File: config.mk
export PLATFORM = asap7
export DESIGN_NAME = ysyx22041405_wbu
export DESIGN_NICKNAME = d
export VERILOG_FILES = /design/src/rtl/ysyx22041405_wbu.sv
export SDC_FILE = /design/constraint.sdc
export NUM_CORES = 1
export LEC_CHECK = 0
export BUFFER_PORTS_ARGS = -buffer_cell BUFx2_ASAP7_75t_R
export CAP_MARGIN = 20
export CELL_PAD_IN_SITES_DETAIL_PLACEMENT = 0
export CELL_PAD_IN_SITES_GLOBAL_PLACEMENT = 1
export CORE_ASPECT_RATIO = 1.4
export CORE_MARGIN = 1.2
export CORE_UTILIZATION = 40
export CORNER = TC
export DETAILED_ROUTE_END_ITERATION = 16
export PLACE_DENSITY_LB_ADDON = 0.1
export SLEW_MARGIN = 5
export SYNTH_ARGS = -nofsm -noshare
export SYNTH_HDL_FRONTEND = slang
export SYNTH_SLANG_ARGS = --single-unit
File: constraint.sdc
# times in ps, capacitances in fF
create_clock -name clk -period 300 [get_ports clk]
set_clock_uncertainty 20 [all_clocks]
set_input_delay 15 -clock clk [delete_from_list [all_inputs] [get_ports clk]]
set_output_delay 15 -clock clk [all_outputs]
set_load 2 [all_outputs]
File: src/rtl/ysyx22041405_wbu.sv
// Writeback unit: LSU-priority arbitration of EXU/LSU results into one registered
// regfile write port, plus the per-register busy scoreboard used for RAW stalls.
module ysyx22041405_wbu #(
   parameter int WIDTH = 32
) (
   input  logic             clk,
   input  logic             rst,
   input  logic             alu_valid,
   output logic             alu_ready,
   input  logic [4:0]       alu_rd,
   input  logic             alu_wen,
   input  logic [WIDTH-1:0] alu_data,
   input  logic             lsu_valid,
   output logic             lsu_ready,
   input  logic [4:0]       lsu_rd,
   input  logic             lsu_wen,
   input  logic [2:0]       lsu_funct3,
   input  logic [1:0]       lsu_addr_lo,
   input  logic [WIDTH-1:0] lsu_data,
   input  logic             issue_valid,
   input  logic [4:0]       issue_rd,
   input  logic             issue_wen,
   input  logic [4:0]       rs1,
   input  logic [4:0]       rs2,
   output logic             busy1,
   output logic             busy2,
   output logic             rf_we,
   output logic [4:0]       rf_waddr,
   output logic [WIDTH-1:0] rf_wdata,
   output logic             commit_valid
);

   logic [31:0]      busy;
   logic [31:0]      busy_nxt;
   logic [7:0]       ld_byte;
   logic [15:0]      ld_half;
   logic [WIDTH-1:0] load_data;
   logic             take;
   logic [4:0]       sel_rd;
   logic             sel_wen;
   logic [WIDTH-1:0] sel_data;

   assign lsu_ready = 1'b1;
   assign alu_ready = !lsu_valid;

   always_comb begin
      ld_byte = lsu_data[7:0];
      case (lsu_addr_lo)
         2'd1:    ld_byte = lsu_data[15:8];
         2'd2:    ld_byte = lsu_data[23:16];
         2'd3:    ld_byte = lsu_data[31:24];
         default: ld_byte = lsu_data[7:0];
      endcase
      // Half select ignores addr bit 0; misaligned halves are not split.
      ld_half = lsu_addr_lo[1] ? lsu_data[31:16] : lsu_data[15:0];
      case (lsu_funct3)
         3'd0:    load_data = {{(WIDTH-8){ld_byte[7]}}, ld_byte};
         3'd1:    load_data = {{(WIDTH-16){ld_half[15]}}, ld_half};
         3'd4:    load_data = {{(WIDTH-8){1'b0}}, ld_byte};
         3'd5:    load_data = {{(WIDTH-16){1'b0}}, ld_half};
         default: load_data = lsu_data;
      endcase
   end

   always_comb begin
      take     = lsu_valid || alu_valid;
      sel_rd   = lsu_valid ? lsu_rd : alu_rd;
      sel_wen  = lsu_valid ? lsu_wen : alu_wen;
      sel_data = lsu_valid ? load_data : alu_data;
   end

   always_ff @(posedge clk) begin
      if (rst) begin
         rf_we        <= 1'b0;
         rf_waddr     <= 5'd0;
         rf_wdata     <= '0;
         commit_valid <= 1'b0;
      end else begin
         commit_valid <= take;
         rf_we        <= take && sel_wen && (sel_rd != 5'd0);
         if (take) begin
            rf_waddr <= sel_rd;
            rf_wdata <= (sel_wen && (sel_rd != 5'd0)) ? sel_data : '0;
         end
      end
   end

   // Set after clear so a re-issue on the retiring edge keeps the register busy.
   always_comb begin
      busy_nxt = busy;
      if (rf_we)
         busy_nxt[rf_waddr] = 1'b0;
      if (issue_valid && issue_wen && (issue_rd != 5'd0))
         busy_nxt[issue_rd] = 1'b1;
      busy_nxt[0] = 1'b0;
   end

   always_ff @(posedge clk) begin
      if (rst)
         busy <= '0;
      else
         busy <= busy_nxt;
   end

   assign busy1 = (rs1 != 5'd0) && busy[rs1];
   assign busy2 = (rs2 != 5'd0) && busy[rs2];

endmodule

==> run_results.csv, run 1 <==
group,metric,value,unit
run_status,status,"finished with violations",
run_status,violations,"negative setup slack",
synthesis,synth_cells,609,
routing,viasPerCell,6.567,
critical_path,crit_type,"reg -> out",
floorplan,start_util,41.10,%
critical_path,critical_path.top_delay_family,"compound AO/OA/AOI/OAI gates",
floorplan,die_h,18.13,µm
sta,rsz0062_at_grt,"true",
routing,drc_errors,0,
sta,relSlewSlack,60.63,%
synthesis,netlist_area,70.70,µm²
global_routing,m2_usage,17.71,%
routing,dr.pass1.iters,3,
critical_path,cp_max_fo,3,
synthesis,ys_ff_latch,70,
cells_and_area,seq_area,20.41,µm²
cells_and_area,multi_input_area,43.42,µm²
synthesis,ys_types,30,
synthesis,yosysWarnings,1,
global_routing,grt_use_total,10.15,%
hold_path,holdPathStages,4,
sta,setup_viol,2,
critical_path,cp_num_cells,6,
cells_and_area,fill_cells,963,
sta,maxSlewViolCount,0,
cells_and_area,final_cell_count_no_fill,1037,
routing,routedWlPerCell,1.992,µm
synthesis,yosys.area.top_type,"DFFHQNx1",
sta,period_needed,317.2,ps
critical_path,critical_path.max_stage_delay,66,ps
critical_path,worst_setup_path_start_kind,"register",
critical_path,path_cells,"NOR2x1, AO21x1, AO222x2, OR4x1, AND4x1, BUFx3",
synthesis,ys_top_cells_by_area,"DFFHQNx1 (29%), AO21x1 (9.8%), OA21x2 (8.7%)",
clock_tree,cts_tree,"done",
sta,hold_viol,0,
sta,worst_slack,-17.22,ps
pwr,total_leakage_power,90.71,nW
routing,m4_length,135,µm
routing,vias,6810,
cells_and_area,n_antenna_cell,0,
hold_path,hold_path_class,"in -> reg",
global_routing,busiest_layer,"M3",
sta,period_share,105.7,%
routing,wl_m2,650,µm
critical_path,cp_slowest_cell,"DFFHQNx1",
clock_tree,clk_pin_slew,26,ps
sta,tightest_slew,126.0,ps
global_routing,grt_pass1_vias,6702,
flow_run,max_cap_violations,0,
routing,drt_iter0_drc,159,
routing,ant_nets,0,
synthesis,synth.top_cell.area_share,28.87,%
synthesis,synth_nets,711,
synthesis,syn_avg_cell_area,0.1161,µm²
placed_design,place_hpwl,1620,µm
global_routing,grt_start_max_net_pins,33,
placed_design,port-buffer-count,143,
floorplan,fp.dieArea,247.2,µm²
cells_and_area,drive_gt1_share,53.85,%
sta,max_freq,3.152,GHz
floorplan,core,172.0,µm²
critical_path,worstPathArrival,282,ps
floorplan,die_x,13.64,µm
synthesis,yosysSeqAreaShare,28.87,%
clock_tree,clock_latency,63,ps
floorplan,row_count,57,
routing,routed_wl,2066,µm
global_routing,overflow,0,
clock_tree,clock_path_buffers,2,
global_routing,use_m3,24.90,%
routing,m3_length,1191,µm
clock_tree,cts_sinks,70,
pwr,peakVddDrop,0.003506,V
cells_and_area,final_nets,1020,
critical_path,end_kind,"output port",
global_routing,m4_usage,2.734,%
cells_and_area,area_delta_synth_final,39.76,%
clock_tree,htreeDepth,3,
placed_design,dpl.cell_count,847,
critical_path,required,265,ps
sta,tns,-33.41,ps
clock_tree,cts_buffers,9,
global_routing,grt_pass1_wl,3170,µm
pwr,power.density,8092,mW/mm²
clock_tree,root_buffer,"BUFx4",
critical_path,critPathBufInv,1,
critical_path,reg2reg_depth,5,
placed_design,place.gp.congestion,0.5566,
floorplan,ios,145,
[area by class of cell]
type | instances | share of cell area, %
repair buffers | 339 | 25.60
clock buffers | 14 | 2.671
inverters | 79 | 3.497
flip-flops and latches | 70 | 20.66
clock inverters | 2 | 0.2213
multi-input cells | 418 | 43.94
tie cells | 1 | 0.04427
well taps | 114 | 3.364
[per-stage QoR]
stage / utilization, % / cell area, µm² / hold slack (ps) / worst slack [ps] / total power (W)
finish: 57.44 / 98.81 / 3.383 / -17.22 / 0.0007995
global route: 57.44 / 98.81 / 0.7104 / -29.09 / 0.0008198
CTS: 57.44 / 98.81 / 0.9881 / -21.09 / 0.0008019
detailed placement: 48.35 / 83.18 / 22.23 / -1.984 / 0.0004762
global placement: 48.35 / 83.18 / 21.54 / 1.789 / 0.0004756
floorplan: - / 70.70 / 2.760 / 60.61 / 0.0004221
[cells by family (layout without fill, tap and decap cells)]
| logic type | after synthesis | in the layout | share of synthesized area, % |
|---|---|---|---|
| AO/OA/AOI/OAI | 254 | 254 | 40.73 |
| AND/OR/NAND/NOR | 164 | 164 | 20.68 |
| buffers and inverters | 120 | 434 | 9.651 |
| flip-flops | 70 | 70 | 28.87 |
| other | 1 | 1 | 0.06187 |
[synthesized netlist by cell type]
library cell	instances
OA22x2	14
AND4x1	2
NOR2x1	59
AO22x1	1
OAI22x1	16
OA21x2	60
OA31x2	1
AO32x1	9
AOI211x1	16
DFFHQNx1	70
OA211x2	22
OR5x1	4
OAI21x1	16
BUFx6f	3
OR4x1	9
NAND2x1	24
AO21x2	5
BUFx2	31
INVx1	79
TIEHIx1	1
AOI21x1	2
AO21x1	79
BUFx3	5
AND3x1	16
AND2x2	28
AO221x1	9
OR3x1	14
BUFx4f	2
AO222x2	4
OR2x2	8
[sequential cells by signal, indices dropped and copies added, names as in the netlist]
signal        cells
commit_valid      1
rf_wdata         32
rf_waddr          5
busy             31
rf_we             1
[power breakdown]
part	internal (W)	leakage [nW]	switching, W
Clock	0.000185	4.12	0.000112
Sequential	0.000287	15.5	0.00000764
Combinational	0.000108	71.1	0.0000992
Total	0.000581	90.7	0.000219
[routing by layer]
| layer | share of wire, % | vias to the layer above |
|---|---|---|
| M1 | - | 2762 |
| M2 | 31 | 3610 |
| M3 | 58 | 350 |
| M4 | 6.5 | 88 |
| M5 | 4.3 | 0 |
| M6 | 0 | 0 |
| M7 | 0 | - |
[timing repair]
action | 4_1_cts | 5_1_grt
setup endpoints to repair | 2 | 2
pin swaps | 17 | 2
gates resized for setup | 2 | 0
hold endpoints to repair | 66 | 0
setup buffers | 4 | 0
hold buffers | 170 | 0
[worst reg2reg max path, stage delays in order (launching register included)]
cell and delay [ps]:
DFFHQNx1 67, INVx1 23, AND3x1 58, AO21x1 33, OA21x2 23, NOR2x1 9
[cells in the final DEF, fill, tap and decap left out, types with 3 or more instances in the layout]
cell and instances:
AO221x1 9, BUFx3 25, OR2x2 8, AO222x2 4
OR4x1 9, OR3x1 14, NAND2x1 24, AO32x1 9
BUFx24 3, INVx1 79, BUFx6f 3, BUFx4 9
OAI22x1 16, AND3x1 16, DFFHQNx1 70, AND2x2 28
OA22x2 14, NOR2x1 59, OA21x2 60, OR5x1 4
OAI21x1 16, AO21x1 79, OA211x2 22, AO21x2 5
AOI211x1 16, BUFx2 311
[final timing paths]
kind / start / end / slack, ps
worst max-delay path: busy[20] / busy2 / -17
worst min-delay path: alu_data[7] / rf_wdata[7] / 3
worst max register to register: rf_waddr[1] / busy[27] / 61
worst min register to register: rf_wdata[16] / rf_wdata[16] / 49
No activity file was read; power rests on OpenSTA's default activity.
==> inputs of run 2 (changes only) <==
CAP_MARGIN = unset   (was 20)
CORE_UTILIZATION = 35   (was 40)
HOLD_SLACK_MARGIN = 5.0   (was unset)
==> run 2 against run 1 <==
The flow still finishes with violations (negative setup slack); sequential power about the same; final area rose by 0.90%; core utilization decreased by 6.7 points; register-to-register slack worse by 11 ps; cell count up 2.7%; die area up 12%; hold slack improved by 4.0 ps; non-clock buffer count increased by 20; via count up 0.82%; power fell by 10%; maximum frequency fell by 0.99%; sequential share of layout area shrank 0.18 points; critical endpoint unchanged; highest routed layer unchanged.
==> run_results.csv, run 2 (same netlist as run 1, synthesis figures left out) <==
group,metric,value,unit
cells_and_area,largest_register_ff_count,32,
routing,routedWlPerCell,2.003,µm
clock_tree,htreeDepth,3,
routing,vias,6866,
floorplan,ios,145,
global_routing,grt_use_total,9.230,%
run_status,violations,"negative setup slack",
critical_path,worstPathArrival,285,ps
routing,viasPerCell,6.447,
cells_and_area,area_delta_synth_final,41.02,%
routing,drc_errors,0,
floorplan,die_x,14.41,µm
clock_tree,root_buffer,"BUFx4",
critical_path,critical_path.max_stage_delay,66,ps
cells_and_area,final_cell_count_no_fill,1065,
sta,rsz0062_at_grt,"true",
clock_tree,cts_buffers,9,
clock_tree,clk_pin_slew,28,ps
sta,tightest_slew,139.2,ps
sta,worst_slack,-20.38,ps
routing,dr.pass1.iters,3,
placed_design,dpl.cell_count,851,
cells_and_area,final_common_cell,"BUFx2",
sta,hold_viol,0,
floorplan,start_util,35.97,%
cells_and_area,final_nets,1040,
global_routing,grt_pass1_vias,6779,
cells_and_area,regMostFlops,"rf_wdata",
critical_path,required,265,ps
pwr,total_leakage_power,91.62,nW
critical_path,worst_setup_path_start_kind,"register",
global_routing,grt_pass1_wl,3304,µm
cells_and_area,n_antenna_cell,0,
pwr,power.density,7212,mW/mm²
critical_path,end_kind,"output port",
routing,routed_wl,2133,µm
critical_path,path_cells,"NOR2x1, AO21x1, AO222x2, OR4x1, AND4x1, BUFx3",
sta,relSlewSlack,56.50,%
cells_and_area,drive_gt1_share,54.83,%
floorplan,fp.dieArea,276.9,µm²
critical_path,crit_type,"reg -> out",
critical_path,cp_slowest_cell,"DFFHQNx1",
floorplan,core,196.6,µm²
placed_design,place_hpwl,1641,µm
cells_and_area,final_core_util,50.72,%
clock_tree,cts_sinks,70,
floorplan,die_h,19.22,µm
clock_tree,clock_latency,64,ps
critical_path,cp_max_fo,3,
sta,period_needed,320.4,ps
sta,maxSlewViolCount,0,
placed_design,place.gp.congestion,0.5657,
global_routing,grt_start_max_net_pins,34,
routing,drt_iter0_drc,139,
global_routing,overflow,0,
sta,setup_viol,2,
clock_tree,clock_path_buffers,2,
pwr,peakVddDrop,0.002656,V
cells_and_area,final_cell_mix,"BUFx2 (330), INVx1 (79), AO21x1 (79), DFFHQNx1 (70), OA21x2 (60)",
clock_tree,cts_tree,"done",
sta,max_freq,3.121,GHz
routing,ant_nets,0,
cells_and_area,largestRegisters,"rf_wdata (32), busy (31), rf_waddr (5)",
flow_run,max_cap_violations,0,
floorplan,row_count,61,
sta,period_share,106.8,%
hold_path,hold_path_class,"in -> reg",
placed_design,port-buffer-count,143,
run_status,status,"finished with violations",
[run 2: repair_timing]
item	in CTS	in global routing
gates cloned	0	0
hold buffers	176	13
setup endpoints to repair	2	2
resized for setup	2	0
pin swaps	20	3
setup buffers	7	2
hold endpoints to repair	69	13
[run 2: final timing paths]
path,slack (ps),from,endpoint,cells after the start
worst min register to register,47,rf_wdata[15],rf_wdata[15],2
worst min-delay path,7,issue_rd[0],busy[28],5
worst max register to register,49,rf_waddr[1],busy[3],6
worst max-delay path,-20,busy[20],busy2,6
[run 2: where the power goes]
| group | total, W | switching (W) | internal (W) | leakage (nW) |
|---|---|---|---|---|
| clock | 0.000213 | 0.000116 | 0.0000970 | 2.38 |
| combinational | 0.000211 | 0.000101 | 0.000111 | 73.7 |
| sequential | 0.000295 | 0.00000757 | 0.000287 | 15.5 |
[run 2: routing by layer]
layer	track usage [%]	wire length, µm	vias to the layer above	part of all wire [%]
M7	0	0	-	0
M6	0	0	0	0
M5	2.918	95	0	4.5
M4	2.745	138	87	6.5
M3	22.22	1193	341	56
M2	16.40	705	3636	33
M1	-	-	2802	-
[run 2: critical path: cells and delay by family, from the launching register on]
family,cells,cell delay [ps]
flip-flops,1,66
AO/OA/AOI/OAI,2,68
AND/OR/NAND/NOR,3,68
buffers and inverters,1,19
[run 2: cell type report]
type	count	area (µm²)
Fill cell	1110	96.85
Multi-Input combinational cell	418	43.42
Timing Repair Buffer	359	26.94
Sequential cell	70	20.41
Tap cell	122	3.558
Inverter	79	3.455
Clock buffer	10	1.356
Clock inverter	6	0.5103
Tie cell	1	0.04374
[run 2: metrics by stage]
stage | area (µm²) | hold slack, ps | setup slack, ps | power, W | TNS (ps)
2_1_floorplan | 70.70 | 2.760 | 60.61 | 0.0004221 | 0
3_3_place_gp | 83.24 | 21.26 | -0.3346 | 0.0004757 | -0.6311
3_5_place_dp | 83.24 | 21.97 | -7.556 | 0.0004762 | -91.64
4_1_cts | 98.58 | -10.00 | -20.73 | 0.0007176 | -39.04
5_1_grt | 99.70 | 5.745 | -28.97 | 0.0007396 | -56.62
6_report | 99.70 | 7.378 | -20.38 | 0.0007191 | -37.40
==> inputs of run 3 (changes only) <==
ABC_AREA = 1   (was unset)
==> run 3 against run 2 <==
The run now ends clean; final area up 12%; sequential cell count unchanged; sequential power about the same; maximum frequency up 12%; hold slack worse by 2.6 ps; synthesized area up 15%; synthesized cell count up 18%; global-route usage up 0.20 points; cell count up 12%; largest power group unchanged; highest routed layer unchanged.
==> run_results.csv, run 3 <==
group,metric,value,unit
run_status,status,"finished, final reports clean",
routing,m3_length,1363,µm
routing,vias,7417,
synthesis,yosysWarnings,1,
routing,routed_wl,2386,µm
placed_design,port-buffer-count,143,
floorplan,die_x,15.29,µm
synthesis,synth_cells,719,
global_routing,grt_pass1_vias,7657,
routing,viasPerCell,6.217,
placed_design,post-place-ws,26.51,ps
cells_and_area,regMostFlops,"rf_wdata",
synthesis,yosys.area.top_type,"DFFHQNx1",
sta,rsz0062_at_grt,"true",
flow_run,max_cap_violations,0,
pwr,total_leakage_power,94.96,nW
sta,worst_slack,13.39,ps
pwr,peakVddDrop,0.002882,V
synthesis,yosysSeqAreaShare,25.07,%
sta,maxSlewViolCount,0,
clock_tree,clk_pin_slew,24,ps
cells_and_area,n_antenna_cell,0,
placed_design,place.gp.congestion,0.5634,
floorplan,ios,145,
critical_path,worstPathArrival,252,ps
synthesis,syn_avg_cell_area,0.1132,µm²
sta,relSlewSlack,50.32,%
floorplan,fp.dieArea,312.6,µm²
routing,m4_length,143,µm
synthesis,netlist_area,81.42,µm²
floorplan,start_util,35.70,%
clock_tree,htreeDepth,3,
routing,drt_iter0_drc,85,
placed_design,place_hpwl,1896,µm
sta,hold_viol,0,
routing,ant_nets,0,
clock_tree,cts_sinks,70,
critical_path,crit_type,"reg -> out",
global_routing,overflow,0,
sta,max_freq,3.489,GHz
clock_tree,clock_path_buffers,2,
synthesis,synth.top_cell.area_share,25.07,%
cells_and_area,final_cell_mix,"BUFx2 (350), AOI21x1 (106), INVx1 (79), DFFHQNx1 (70), OAI21x1 (65)",
global_routing,grt_pass1_wl,3711,µm
critical_path,required,265,ps
routing,dr.pass1.iters,5,
clock_tree,clock_latency,64,ps
hold_path,hold_path_class,"in -> reg",
floorplan,core,228.1,µm²
synthesis,synth_top_flop_cell,"DFFHQNx1",
critical_path,cp_max_fo,3,
cells_and_area,final_common_cell,"BUFx2",
cells_and_area,largest_register_ff_count,32,
clock_tree,root_buffer,"BUFx4",
global_routing,grt_start_max_net_pins,38,
synthesis,ys_ff_latch,70,
sta,setup_viol,0,
pwr,power.density,7522,mW/mm²
synthesis,synth_nets,821,
synthesis,ys_async_sr_fraction,0,%
synthesis,ys_top_cells_by_area,"DFFHQNx1 (25%), AOI21x1 (15%), OAI21x1 (9.3%)",
sta,tightest_slew,159.0,ps
floorplan,row_count,66,
cells_and_area,final_nets,1159,
cells_and_area,final_core_util,48.97,%
critical_path,end_kind,"output port",
synthesis,ys_types,26,
synthesis,synthTopCellsByCount,"AOI21x1 (106), INVx1 (79), DFFHQNx1 (70), OAI21x1 (65), NAND2x1 (63)",
critical_path,worst_setup_path_start_kind,"register",
global_routing,grt_use_total,9.433,%
routing,wl_m2,777,µm
floorplan,die_h,20.45,µm
sta,period_needed,286.6,ps
cells_and_area,drive_gt1_share,44.77,%
clock_tree,cts_buffers,9,
clock_tree,cts_tree,"done",
routing,routedWlPerCell,2.000,µm
cells_and_area,area_delta_synth_final,37.18,%
cells_and_area,largestRegisters,"rf_wdata (32), busy (31), rf_waddr (5)",
sta,period_share,95.54,%
routing,drc_errors,0,
synthesis,post-synth-top-count-cell,"AOI21x1",
run 3: cell count changes after synthesis, moves of 14 or more:
cell     delta
OA21x2     -33
AO21x1     -31
OAI21x1    +49
AND2x2     +19
OR3x1      +43
OAI22x1    -16
AOI21x1   +104
NAND2x1    +39
OA22x2     -14
OA211x2    -22
run 3: where the power goes:
part,switching (W),internal [W]
combinational,0.000144,0.000121
sequential,0.00000571,0.000287
clock,0.000107,0.000175
total,0.000257,0.000583
run 3: routing by layer:
layer  up-vias  global-route usage [%]  share of wire (%)
M1        3073                       -                  -
M2        3936                   16.49                 33
M3         316                   22.82                 57
M4          92                   2.782                6.0
M5           0                   2.996                4.2
M6           0                       0                  0
M7           -                       0                  0
run 3: cell families (layout without fill, tap and decap cells):
logic type | after synthesis | after routing | synth area share [%]
AO/OA/AOI/OAI | 269 | 269 | 37.95
AND/OR/NAND/NOR | 249 | 249 | 27.40
buffers and inverters | 130 | 472 | 9.527
flip-flops | 70 | 70 | 25.07
other | 1 | 1 | 0.05372
run 3: critical path, stage by stage (launching register included):
cell	delay, ps
DFFHQNx1	64
AND2x2	29
AOI211x1	16
OAI21x1	17
AOI21x1	18
OAI21x1	12
NAND2x1	11
BUFx3	20
run 3: final timing paths:
path,start,endpoint,slack (ps),depth (start not counted)
worst max register to register,rf_waddr[2],busy[6],71,5
worst min-delay path,lsu_data[6],rf_wdata[6],5,7
worst min register to register,busy[25],busy[25],50,2
worst max-delay path,busy[19],busy2,13,7
run 3: area by class of cell:
class	count	area, µm²
clock buffer	14	2.552
clock inverter	1	0.1021
fill	1313	116.4
inverter	84	3.762
multi-input combinational	518	53.20
sequential	70	20.41
tap	132	3.849
tie	1	0.04374
timing repair buffer	373	27.76
run 3: metrics by stage:
stage | instance area, µm² | power [W] | hold slack, ps | instances | setup TNS [ps]
2_1_floorplan | 81.41 | 0.0004641 | 18.91 | 719 | 0
3_5_place_dp | 93.52 | 0.0005203 | 37.92 | 966 | 0
6_report | 111.7 | 0.0008401 | 4.766 | 1193 | 0
5_1_grt | 111.7 | 0.0008669 | 5.394 | 1193 | -2.175
3_3_place_gp | 93.52 | 0.0005194 | 37.87 | 966 | 0
4_1_cts | 110.5 | 0.0008413 | -12.26 | 1178 | 0
run 3: what timing repair did:
| item | in CTS | in global routing |
|---|---|---|
| hold buffers | 197 | 13 |
| hold endpoints to repair | 69 | 13 |
| resized for setup | 0 | 2 |
| endpoints found under the setup margin | 0 | 2 |
| setup buffers | 0 | 2 |
